File: config.mk
export PLATFORM = ihp-sg13g2
export DESIGN_NAME = line_buf_ctrl_1bit
export DESIGN_NICKNAME = d
export VERILOG_FILES = /design/src/rtl/line_buf_ctrl_1bit.sv
export SDC_FILE = /design/constraint.sdc
export NUM_CORES = 1
export LEC_CHECK = 0
export CAP_MARGIN = 0
export CELL_PAD_IN_SITES_DETAIL_PLACEMENT = 0
export CELL_PAD_IN_SITES_GLOBAL_PLACEMENT = 1
export CORE_MARGIN = 18
export CORE_UTILIZATION = 50
export CTS_CLUSTER_SIZE = 5
export DETAILED_ROUTE_END_ITERATION = 10
export DONT_BUFFER_PORTS = 1
export GPL_TIMING_DRIVEN = 0
export PLACE_DENSITY = 0.88
export RECOVER_POWER = 25
export SETUP_SLACK_MARGIN = 0.02
export SYNTH_ARGS = -nofsm -noshare
export SYNTH_HDL_FRONTEND = slang
export SYNTH_SLANG_ARGS = --single-unit
File: constraint.sdc
create_clock -name video_clk -period 3.1 [get_ports video_clk]
set_input_delay 0.31 -clock video_clk [delete_from_list [all_inputs] [get_ports video_clk]]
set_output_delay 0.31 -clock video_clk [all_outputs]
set_load 0.05 [all_outputs]
File: src/rtl/line_buf_ctrl_1bit.sv
// Sequencer for the 1-bit 3x3 window datapath: tracks pixel/line position, flushes and
// gates the two cascaded line FIFOs, and produces window-valid, border and status flags.
module line_buf_ctrl_1bit #(
  parameter logic [10:0] IMG_WIDTH  = 11'd1920,
  parameter logic [10:0] IMG_HEIGHT = 11'd1080,
  parameter logic [3:0]  FLUSH_CYC  = 4'd4
) (
  input  logic        video_clk,
  input  logic        rst_n,
  input  logic        video_vs,
  input  logic        video_de,
  input  logic        fifo1_empty,
  output logic        fifo_rst,
  output logic        fifo1_wr_en,
  output logic        fifo2_wr_en,
  output logic        fifo_rd_en,
  output logic [10:0] x_cnt,
  output logic [10:0] y_cnt,
  output logic        win_de,
  output logic [3:0]  win_border,
  output logic        frame_done,
  output logic [1:0]  err_flags,
  output logic [2:0]  fsm_state
);

  typedef enum logic [2:0] {
    IDLE  = 3'd0,
    FLUSH = 3'd1,
    PRIME = 3'd2,
    RUN   = 3'd3,
    LAST  = 3'd4
  } state_t;

  state_t      state;
  logic        vs_q;
  logic        de_q;
  logic [3:0]  flush_cnt;
  logic        de_p1;
  logic [10:0] x_p1;
  logic [10:0] y_p1;
  logic        err_underrun;
  logic        err_short;

  logic vs_rise;
  logic active;
  logic pix_end;
  logic short_end;
  logic line_end;

  assign vs_rise   = video_vs & ~vs_q;
  assign active    = (state == PRIME) || (state == RUN) || (state == LAST);
  assign pix_end   = active & video_de & (x_cnt == IMG_WIDTH - 11'd1);
  // A line that stops early still closes out so the frame keeps its line count.
  assign short_end = active & de_q & ~video_de & (x_cnt != 11'd0);
  assign line_end  = pix_end | short_end;

  // FIFO1 fills on every line except the last; reads start once line 0 is stored.
  assign fifo1_wr_en = video_de & ((state == PRIME) || (state == RUN));
  assign fifo_rd_en  = video_de & ((state == RUN) || (state == LAST));

  assign err_flags = {err_underrun, err_short};
  assign fsm_state = state;

  always_ff @(posedge video_clk) begin
    if (!rst_n) begin
      state        <= IDLE;
      vs_q         <= 1'b0;
      de_q         <= 1'b0;
      flush_cnt    <= 4'd0;
      fifo_rst     <= 1'b0;
      fifo2_wr_en  <= 1'b0;
      x_cnt        <= 11'd0;
      y_cnt        <= 11'd0;
      de_p1        <= 1'b0;
      x_p1         <= 11'd0;
      y_p1         <= 11'd0;
      win_de       <= 1'b0;
      win_border   <= 4'd0;
      frame_done   <= 1'b0;
      err_underrun <= 1'b0;
      err_short    <= 1'b0;
    end else begin
      vs_q        <= video_vs;
      de_q        <= video_de;
      fifo2_wr_en <= fifo1_wr_en;
      frame_done  <= 1'b0;

      // Window centre lags the incoming pixel by two stages.
      de_p1      <= video_de & active;
      x_p1       <= x_cnt;
      y_p1       <= y_cnt;
      win_de     <= de_p1;
      win_border <= de_p1 ? {(y_p1 == 11'd0), (y_p1 == IMG_HEIGHT - 11'd1),
                             (x_p1 == 11'd0), (x_p1 == IMG_WIDTH - 11'd1)} : 4'd0;

      if (fifo_rd_en && fifo1_empty) err_underrun <= 1'b1;

      if (vs_rise) begin
        state        <= FLUSH;
        fifo_rst     <= 1'b1;
        flush_cnt    <= 4'd0;
        x_cnt        <= 11'd0;
        y_cnt        <= 11'd0;
        err_underrun <= 1'b0;
        err_short    <= 1'b0;
      end else begin
        case (state)
          IDLE: begin
          end
          FLUSH: begin
            if (flush_cnt == FLUSH_CYC - 4'd1) begin
              state    <= PRIME;
              fifo_rst <= 1'b0;
            end else begin
              flush_cnt <= flush_cnt + 4'd1;
            end
          end
          default: begin
            if (short_end) err_short <= 1'b1;
            if (line_end) begin
              x_cnt <= 11'd0;
              y_cnt <= (y_cnt == IMG_HEIGHT - 11'd1) ? 11'd0 : y_cnt + 11'd1;
              if (state == PRIME) begin
                state <= RUN;
              end else if (state == RUN) begin
                if (y_cnt == IMG_HEIGHT - 11'd2) state <= LAST;
              end else begin
                state      <= IDLE;
                frame_done <= 1'b1;
              end
            end else if (video_de) begin
              x_cnt <= x_cnt + 11'd1;
            end
          end
        endcase
      end
    end
  end

endmodule

## Word level (Yosys, flattened, before mapping)

Index checks and enable logic that the tools add are counted.
W data, S select, Z words.

- Add/sub/neg operators: 3
- Equality and inequality tests: 15
- Multiplexer cells: 14
- Bitwise operators: 16
- Reduce and logical (&&, ||, !) cells: 24

Operator list:

| kind | count |
|---|---|
| $eq A11 B11 Y1 const B | 5 |
| $mux W11 | 3 |
| $add A11 B1 Y11 const B | 2 |
| $logic_not A11 Y1 | 2 |
| $mux W3 | 5 |
| $reduce_and A2 Y1 | 6 |
| $reduce_bool A11 Y1 | 1 |
| $and A1 B1 Y1 | 8 |
| $reduce_and A4 Y1 | 2 |
| $reduce_bool A2 Y1 | 4 |
| $not A1 Y1 | 7 |
| $eq A3 B2 Y1 const B | 2 |
| $pmux W3 S2 | 1 |
| $reduce_or A6 Y1 | 1 |
| $mux W1 | 5 |
| $ne A5 B3 Y1 const B | 1 |
| $add A4 B1 Y4 const B | 1 |
| $eq A4 B2 Y1 const B | 1 |
| $ne A2 B2 Y1 const B | 2 |
| $ne A4 B2 Y1 const B | 1 |
| $reduce_or A2 Y1 | 2 |
| $eq A3 B1 Y1 const B | 1 |
| $eq A3 B3 Y1 const B | 1 |
| $logic_not A3 Y1 | 1 |
| other kinds (5) | 7 |

- Flip-flop bits (word level): 64
- Input bits: 5
- Output and inout port bits: 37
- Logic and storage cells: 89

## Depth between registers and ports, before layout

Gate-level depths: netlist of run 1.

- Depth after elaboration: 10
- Depth in mapped cells: 7

## Worst setup path before layout of run 1

No wires, ideal clock.

- Path type: register -> register
- Start: reg x_cnt[0]
- End: reg y_cnt[7]
- Setup time: 0.118 ns
- Arrival: 1.427 ns
- Required time: 2.982 ns
- Slack: 1.556 ns
- Stages on the path, launching flop included: 7
- Path buffers: 0
- Clock period less this slack: 1.544 ns
- Path through: dfrbpq_1 > and4_2 > and4_2 > nand3b_1 > a21oi_2 > nand3_1 > mux2_1

- Longest elaborated chain between the ends: 4
- Elaborated cells between the ends (all ways): 6

Ends and longest elaborated chain:

| what | line | text |
|---|---|---|
| from (decl) | 17 | `output logic [10:0] x_cnt,` |
| from (signal assigned) | 132 | `x_cnt <= x_cnt + 11'd1;` |
| $eq A11 B11 Y1 / $reduce_bool A11 Y1 (equally long branches) | 52, 54 |  |
| $and A1 B1 Y1, on equally long branches | 52, 54 |  |
| $or A1 B1 Y1 (*) | 55 | `assign line_end = pix_end \| short_end;` |
| $reduce_and A2 Y1 (no line) (*) | - |  |
| to (signal assigned) | 122 | `y_cnt <= (y_cnt == IMG_HEIGHT - 11'd1) ? 11'd0 : y_cnt + 11'd1;` |
| to (decl) | 18 | `output logic [10:0] y_cnt,` |

Every way passes the cells marked *; elsewhere a longest branch is shown, timed or not.
A chain may end at the register's enable or synchronous reset.

## Worst setup path after layout of run 1

- Start: reg state[1], in the netlist fsm_state[1]
- End: out fifo_rd_en

- Longest elaborated chain between the ends: 3
- Elaborated cells between the ends (all ways): 4

Ends and longest elaborated chain:

| what | line | text |
|---|---|---|
| from (decl) | 34 | `state_t state;` |
| from (signal assigned) | 66 | `state <= IDLE;` |
| from (signal assigned) | 99 | `state <= FLUSH;` |
| from (signal assigned) | 112 | `state <= PRIME;` |
| $eq A3 B2 Y1 / $eq A3 B3 Y1 (equally long branches) | 59 | `assign fifo_rd_en = video_de & ((state == RUN) \|\| (state == LAST));` |
| $logic_or A1 B1 Y1 (*) | 59 |  |
| $and A1 B1 Y1 (*) | 59 |  |
| to (decl) | 16 | `output logic fifo_rd_en,` |

Marked as above.

==> metrics.cfg, run 1 <==
[die]
start_util_pct=50.9
die_w_um=140
dieArea_sq_mm=0.0195
chipHeight_um=140
fp-row-count=27
nWellTaps=0
coreArea_sq_mm=0.0105
ios=42

[min_path]
hp-class=in -> reg
hold_end=vs_q
worstHoldStart=video_vs
hold_depth=1

[sta]
rsz0062_at_grt=no
max_freq_mhz=537
slew_headroom_pct=80.8
fin_crit_ps=1860
worstMarginPinSlew_ps=481
hold_violations=0
fin_skew_ps=4.08
setup_viol=0
period_share_pct=60.0
drv_slew=0
setup_tns_ps=0
drv_fanout=1
layout_setup_ws_ps=1240

[cts]
clk_latency_ps=330
cts_setup_buffers=0
cts_inserted_buffers=17
path_clk_slew_ps=30
clk_path_buf_depth=2
cts_hold_buffers=0
cts.repair.resized=0
cts_tree=done
h-tree-depth=4
clkSinkCount=64
root_buffer=buf_4

[setup_path]
r2r-start=x_cnt[0]
crit_fanout=6
rr_worst_depth=6
worst-r2r-setup-slack_ps=1240
path_class=reg -> out
required_ps=2790
regToRegEndpoint=y_cnt[7]
worstSetupStartpointType=flip-flop
crit_path_end_kind=output port
worstPathArrival_ps=1550

[synth]
syn-instance-count=298
synth-seq-cells=64
yosysUniqueCellTypes=30
synth_top_flop_cell=dfrbpq_1
avgSynthCellArea_sq_um=18.0
synthTopCellsByArea=dfrbpq_1 58%, and2_1 5.4%, a21oi_1 3.7%
yosysTopAreaCell=dfrbpq_1
netlist_area_sq_mm=0.00536
ys_seq_area_share_pct=58.5
yosysWarnings=1
synth_top_area_share_pct=58.5

[placed_design]
gp_congestion=0.490
pre_cts_ws_ps=1250
dp.final_hpwl_mm=6.81
port_buffers=0

[finish]
antenna_cells=0
drive_gt1_share_pct=5.96
fillers=562
syn2layout_area_growth_pct=16.9
final_cell_mix=64 x dfrbpq_1, 64 x tiehi, 32 x and2_1
fin_nets=393

[drt]
wl_mm=9.03
drtPass1Iterations=4
drcViolationCount=0
drt_iter0_markers=138
dr_total_vias=2259
ant_nets=0
via_per_inst=5.85
avgRoutedWirePerCell_um=23.4

[grt]
gr-total-overflow=0
grt_max_degree=17
antenna_found_initial=0
first_global_vias=2316
grt_pass1_wl_mm=14.7
grt_util_all_layers_pct=6.88

[outcome]
status=complete, but fails checks
failed_checks=max-fanout violations

[power]
power.total_uw=1760
power_leakage_uw=0.294
cellPowerDensity_mw_per_mm2=281
peakVddDrop_mv=1.72

[flow_run]
max_cap_violations=0

-- critical path, stage by stage, from the launching register on --
cell      delay [ps]
dfrbpq_1         360
nand2b_1         210
nor2_1           190
a21oi_1           70
nor2_1           400
-- report_power, final --
group | internal, uW | switching, uW
clock | 387 | 216
sequential | 1120 | 5.27
combinational | 7.28 | 25.8
total | 1520 | 247
-- per-stage QoR --
step | utilization [%] | std cells | area (sq um) | hold WS, ps
floorplan | - | 361 | 5820 | 237
global route | 59.5 | 386 | 6270 | 43.5
CTS | 59.5 | 386 | 6270 | 61.7
detailed placement | 55.8 | 369 | 5880 | 245
global placement | 55.3 | 361 | 5820 | 241
finish | 59.5 | 386 | 6270 | 74.6
-- worst max path at each step --
stage / from / end / slack (ps) / depth (start not counted)
after floorplan: x_cnt[0] / y_cnt[7] / 1560 / 6
after global placement: x_cnt[0] / y_cnt[10] / 1270 / 6
after detailed placement: x_cnt[0] / y_cnt[7] / 1250 / 6
after CTS: fsm_state[1] / fifo_rd_en / 1210 / 4
after global routing: fsm_state[1] / fifo_rd_en / 1100 / 4
final: fsm_state[1] / fifo_rd_en / 1240 / 4
-- cells by family (layout without fill, tap and decap cells) --
| group | Yosys count | in the layout | synth area share (%) |
|---|---|---|---|
| mux | 5 | 5 | 1.69 |
| other cells | 1 | 64 | 0.135 |
| xor+xnor | 5 | 5 | 1.35 |
| simple gates | 152 | 152 | 26.9 |
| compound gates | 46 | 46 | 8.53 |
| buf+inv | 25 | 50 | 2.91 |
| flops | 64 | 64 | 58.5 |
-- cell usage after synthesis (5+ instances only) --
cell and instances:
dfrbpq_1 64, and2_1 32, nor2_1 23, a21oi_1 22
nand2_1 20, o21ai_1 16, inv_1 14, nand3_1 14
buf_1 11, nand4_1 11, nor3_1 9, nand2b_1 8
nor4_1 7, or4_1 7, mux2_1 5, nand3b_1 5
-- registers in the layout, summed over array words and instances, names as in the netlist, 3 cells and up --
signal	cells
x_cnt	11
flush_cnt	4
y_p1	11
fsm_state	3
win_border	4
y_cnt	11
x_p1	11
-- area by class of cell --
cell class              count  area (sq um)  area share (%)
tie cells                  64           464            7.41
inverters                  14          76.2            1.22
clock buffers              17           392            6.25
plain buffers              11          79.8            1.27
multi-input cells         208          2060            32.9
repair buffers              8          58.1           0.926
flip-flops and latches     64          3140            50.0
-- routing by layer --
| metal | track usage (%) | vias up | part of all wire, % | wire (um) |
|---|---|---|---|---|
| Metal1 | - | 1208 | - | - |
| Metal2 | 17.7 | 978 | 53 | 4780 |
| Metal3 | 10.7 | 71 | 42 | 3820 |
| Metal4 | 0.0723 | 2 | 4.7 | 423 |
| Metal5 | 0 | - | 0.10 | 9 |
No activity file was read; power rests on OpenSTA's default activity.
==> inputs of run 2 (changes only) <==
clock period = 1.8 ns   (was 3.1 ns; I/O delays follow)
==> metrics.cfg, run 2 (synthesized netlist as in run 1, its figures left out) <==
[cts]
clk_path_buf_depth=2
root_buffer=buf_4
path_clk_slew_ps=30
h-tree-depth=4
cts_inserted_buffers=17
clkSinkCount=64
clk_latency_ps=330
cts_tree=done

[drt]
drtPass1Iterations=4
via_per_inst=5.87
avgRoutedWirePerCell_um=23.4
wl_mm=9.17
drt_iter0_markers=141
drcViolationCount=0
dr_total_vias=2302
ant_nets=0

[finish]
fin_nets=399
syn2layout_area_growth_pct=18.6
final-instance-count-excl-fill=392
fin_util_pct=60.4
final_cell_mix=64 x tiehi, 60 x dfrbpq_1, 32 x and2_1
fillers=560
final_common_cell=tiehi
drive_gt1_share_pct=7.40
antenna_cells=0

[die]
dieArea_sq_mm=0.0195
chipHeight_um=140
fp-row-count=27
die_w_um=140
start_util_pct=50.9
nWellTaps=0
ios=42
coreArea_sq_mm=0.0105

[setup_path]
rr_worst_depth=7
worstSetupStartpointType=flip-flop
r2r-start=x_cnt[5]
critPathTopFamily=simple AND/OR/NAND/NOR gates
slowest_delay_ps=360
cp_cell_sequence=nor4_1 > nand3_1 > and4_1 > o21ai_1 > buf_1 > o21ai_1 > a21oi_1
crit_cells=7
required_ps=2000
slowest_stage=dfrbpq_1
regToRegEndpoint=y_cnt[3]
path_class=reg -> reg
worst-r2r-setup-slack_ps=170
path_buf_inv=1
crit_top_cell=o21ai_1
crit_fanout=8
crit_start=x_cnt[5]
worstPathArrival_ps=1830
cp-endpoint=y_cnt[3]
crit_path_end_kind=flip-flop

[grt]
gr-total-overflow=0
grt_pass1_wl_mm=14.9
grt_max_degree=17
first_global_vias=2330
antenna_found_initial=0
grt_util_all_layers_pct=6.94

[placed_design]
dp.final_hpwl_mm=6.81
port_buffers=0
gp_congestion=0.490
dp.cells=369

[power]
power.total_uw=3040
power_leakage_uw=0.289
cellPowerDensity_mw_per_mm2=478
peakVddDrop_mv=3.24

[sta]
setup_tns_ps=0
rsz0062_at_grt=no
worstMarginPinSlew_ps=449
fin_crit_ps=1630
drv_slew=0
whs_ps=39.1
period_share_pct=90.7
max_freq_mhz=613
drv_fanout=1
setup_viol=0
slew_headroom_pct=82.1
fin_skew_ps=4.46
hold_violations=0

[min_path]
hp-class=in -> reg

[outcome]
status=complete, but fails checks
failed_checks=max-fanout violations

[flow_run]
max_cap_violations=0

[run 2: changes by cell type in the layout (fill, tap and decap cells not counted), sizes merged]
cell	change
buf	+3
dlygate4sd3	+3
[run 2: area by class of cell]
cell class | instances | area (sq um) | share of cell area [%]
Timing Repair Buffer | 14 | 136 | 2.14
Inverter | 14 | 76.2 | 1.20
Clock buffer | 17 | 392 | 6.16
Multi-Input combinational cell | 208 | 2070 | 32.5
Tie cell | 64 | 464 | 7.30
Buffer | 11 | 79.8 | 1.26
Sequential cell | 64 | 3140 | 49.4
[run 2: power breakdown]
part	internal (uW)	total (uW)	switching (uW)
Clock	667	1040	370
Sequential	1930	1940	9.14
Combinational	16.0	61.3	45.2
Total	2620	3040	424
[run 2: per-stage QoR]
| stage | cell area [sq um] | setup slack, ps |
|---|---|---|
| 2_1_floorplan | 5820 | 256 |
| 3_3_place_gp | 5820 | -32.6 |
| 3_5_place_dp | 5880 | -49.5 |
| 4_1_cts | 6330 | 20.7 |
| 5_1_grt | 6360 | 3.25 |
| 6_report | 6360 | 167 |
[run 2: metal layers]
metal | vias up | wire (um) | global-route usage [%]
Metal1 | 1222 | - | -
Metal2 | 1003 | 4870 | 17.8
Metal3 | 77 | 3850 | 10.8
Metal4 | 0 | 461 | 0.0723
Metal5 | - | 0 | 0
[run 2: worst min-delay path by stage]
stage | from | to | slack, ps | cells past startpoint
6_report | rst_n | x_p1[3] | 40 | 2
2_1_floorplan | y_p1[4] | win_border[3] | 240 | 1
3_5_place_dp | y_p1[2] | win_border[3] | 240 | 1
5_1_grt | rst_n | x_p1[3] | 20 | 2
4_1_cts | rst_n | x_p1[3] | 30 | 2
3_3_place_gp | y_p1[4] | win_border[3] | 240 | 1
[run 2: repair_timing]
action | in CTS | in global routing
endpoints found under the hold margin | 5 | 0
setup endpoints to repair | 4 | 8
setup buffers | 0 | 3
hold buffers | 3 | 0
pin swaps | 0 | 1
gates resized for setup | 3 | 2
[run 2: worst register-to-register path, stage delays in order (launching register included)]
cell	delay, ps
dfrbpq_1	360
nor4_1	190
nand3_1	200
and4_1	190
o21ai_1	260
buf_1	150
o21ai_1	70
a21oi_1	80
==> inputs of run 3 (changes only) <==
==> constraint.sdc (replaced) <==
create_clock -name video_clk -period 1.8 [get_ports video_clk]
set_input_delay 0.18 -clock video_clk [delete_from_list [all_inputs] [get_ports video_clk]]
set_output_delay 0.18 -clock video_clk [all_outputs]
set_load 0.1 [all_outputs]
==> metrics.cfg, run 3 (synthesized netlist as in run 1, its figures left out) <==
[setup_path]
path_class=reg -> reg
crit_cells=7
worstPathArrival_ps=1920
cp_cell_sequence=and4_2 > and4_2 > nand3b_1 > buf_4 > a21oi_2 > nand3_1 > mux2_1
critPathTopFamily=simple AND/OR/NAND/NOR gates
slowest_stage=dfrbpq_2
crit_top_cell=and4_2
slowest_delay_ps=370
path_buf_inv=1
required_ps=2010
crit_fanout=8
worstSetupStartpointType=flip-flop
crit_path_end_kind=flip-flop
rr_worst_depth=7

[outcome]
status=complete, but fails checks
failed_checks=max-fanout violations

[drt]
dr_total_vias=2312
drtPass1Iterations=4
ant_nets=0
wl_mm=9.52
avgRoutedWirePerCell_um=24.1
drt_iter0_markers=137
via_per_inst=5.87
drcViolationCount=0

[sta]
drv_slew=0
drv_fanout=1
period_share_pct=94.9
fin_crit_ps=1710
whs_ps=47.5
max_freq_mhz=585
slew_headroom_pct=78.0
worstMarginPinSlew_ps=553
rsz0062_at_grt=no
fin_skew_ps=9.52
hold_violations=0
setup_viol=0
layout_setup_ws_ps=91.0

[grt]
antenna_found_initial=0
grt_util_all_layers_pct=7.05
gr-total-overflow=0
first_global_vias=2247
grt_pass1_wl_mm=14.9
grt_max_degree=17

[finish]
antenna_cells=0
syn2layout_area_growth_pct=19.5
final_cell_mix=64 x tiehi, 50 x dfrbpq_1, 32 x and2_1
fillers=570
multi_input_area_sq_mm=0.00208
final_common_cell=tiehi
seq_area_sq_mm=0.00316
final-instance-count-excl-fill=394
fin_nets=401
drive_gt1_share_pct=11.2
final_area_sq_mm=0.00641

[cts]
clk_latency_ps=330
cts_tree=done
root_buffer=buf_4
cts_inserted_buffers=17
path_clk_slew_ps=30
h-tree-depth=4
clk_path_buf_depth=2
clkSinkCount=64

[power]
p_clk_share_pct=34.1
pwr-share-comb_pct=2.0
power_leakage_uw=0.286
seq_power_share_pct=63.9
cellPowerDensity_mw_per_mm2=476
internal_power_uw=2620
switching_share_pct=14.2
peakVddDrop_mv=3.79
power.total_uw=3050
p_sw_uw=433

[placed_design]
pre_cts_ws_ps=-222
place_area_sq_mm=0.00588
gp_congestion=0.478
port_buffers=0
dp.cells=369
dp.final_hpwl_mm=7.02

[die]
start_util_pct=50.9
die_w_um=140
fp-row-count=27
chipHeight_um=140
coreArea_sq_mm=0.0105
nWellTaps=0
ios=42
dieArea_sq_mm=0.0195

[flow_run]
max_cap_violations=0

[min_path]
hold_depth=2
hp-class=in -> reg

## run 3: cell count changes in the layout (fill, tap and decap cells not counted)
cell      before  now
nor2_2         2    3
dfrbpq_2       4   14
nor2_1        22   21
a21oi_1       22   21
buf_2          0    2
dfrbpq_1      60   50
a21oi_2        2    3
nand2b_1       8    7
nand2b_2       0    1
## run 3: final timing paths
check	startpoint	end	slack [ps]
max	x_cnt[1]	y_cnt[7]	90
min	rst_n	x_p1[2]	50
max reg2reg	x_cnt[1]	y_cnt[7]	90
min reg2reg	x_p1[8]	win_border[1]	250
## run 3: layout make-up
class                      instances  share of cell area (%)
clock buffer                      17                    6.11
timing repair buffer              16                    2.41
sequential                        64                    49.3
inverter                          14                    1.19
multi-input combinational        208                    32.5
tie                               64                    7.25
buffer                            11                    1.25
## run 3: stage by stage
stage	TNS, ps	utilization (%)
after CTS	0	60.2
final	0	60.9
after detailed placement	-1860	55.8
after floorplan	0	-
after global placement	-1430	55.3
after global routing	0	60.9
## run 3: power groups by stage
stage | logic [uW] | registers (uW) | clock network (uW)
global placement | 50.9 | 1960 | 0
global route | 72.3 | 1950 | 1130
detailed placement | 55.4 | 1970 | 0
floorplan | 40.2 | 1960 | 0
CTS | 60.3 | 1950 | 1070
finish | 62.0 | 1950 | 1040
## run 3: timing repair
item                                    4_1_cts  5_1_grt
setup buffers                                 0        5
endpoints found under the hold margin         5        0
endpoints found under the setup margin       24       18
gates resized for setup                       7       10
pin swaps                                     1        3
hold buffers                                  3        0
## run 3: metal layers
| layer | part of all wire [%] | vias to the layer above | GRT usage, % | routed length, um |
|---|---|---|---|---|
| Metal5 | 0 | - | 0 | 0 |
| Metal2 | 55 | 1023 | 18.9 | 5220 |
| Metal4 | 4.5 | 0 | 0 | 432 |
| Metal3 | 41 | 68 | 10.4 | 3870 |
| Metal1 | - | 1221 | - | - |
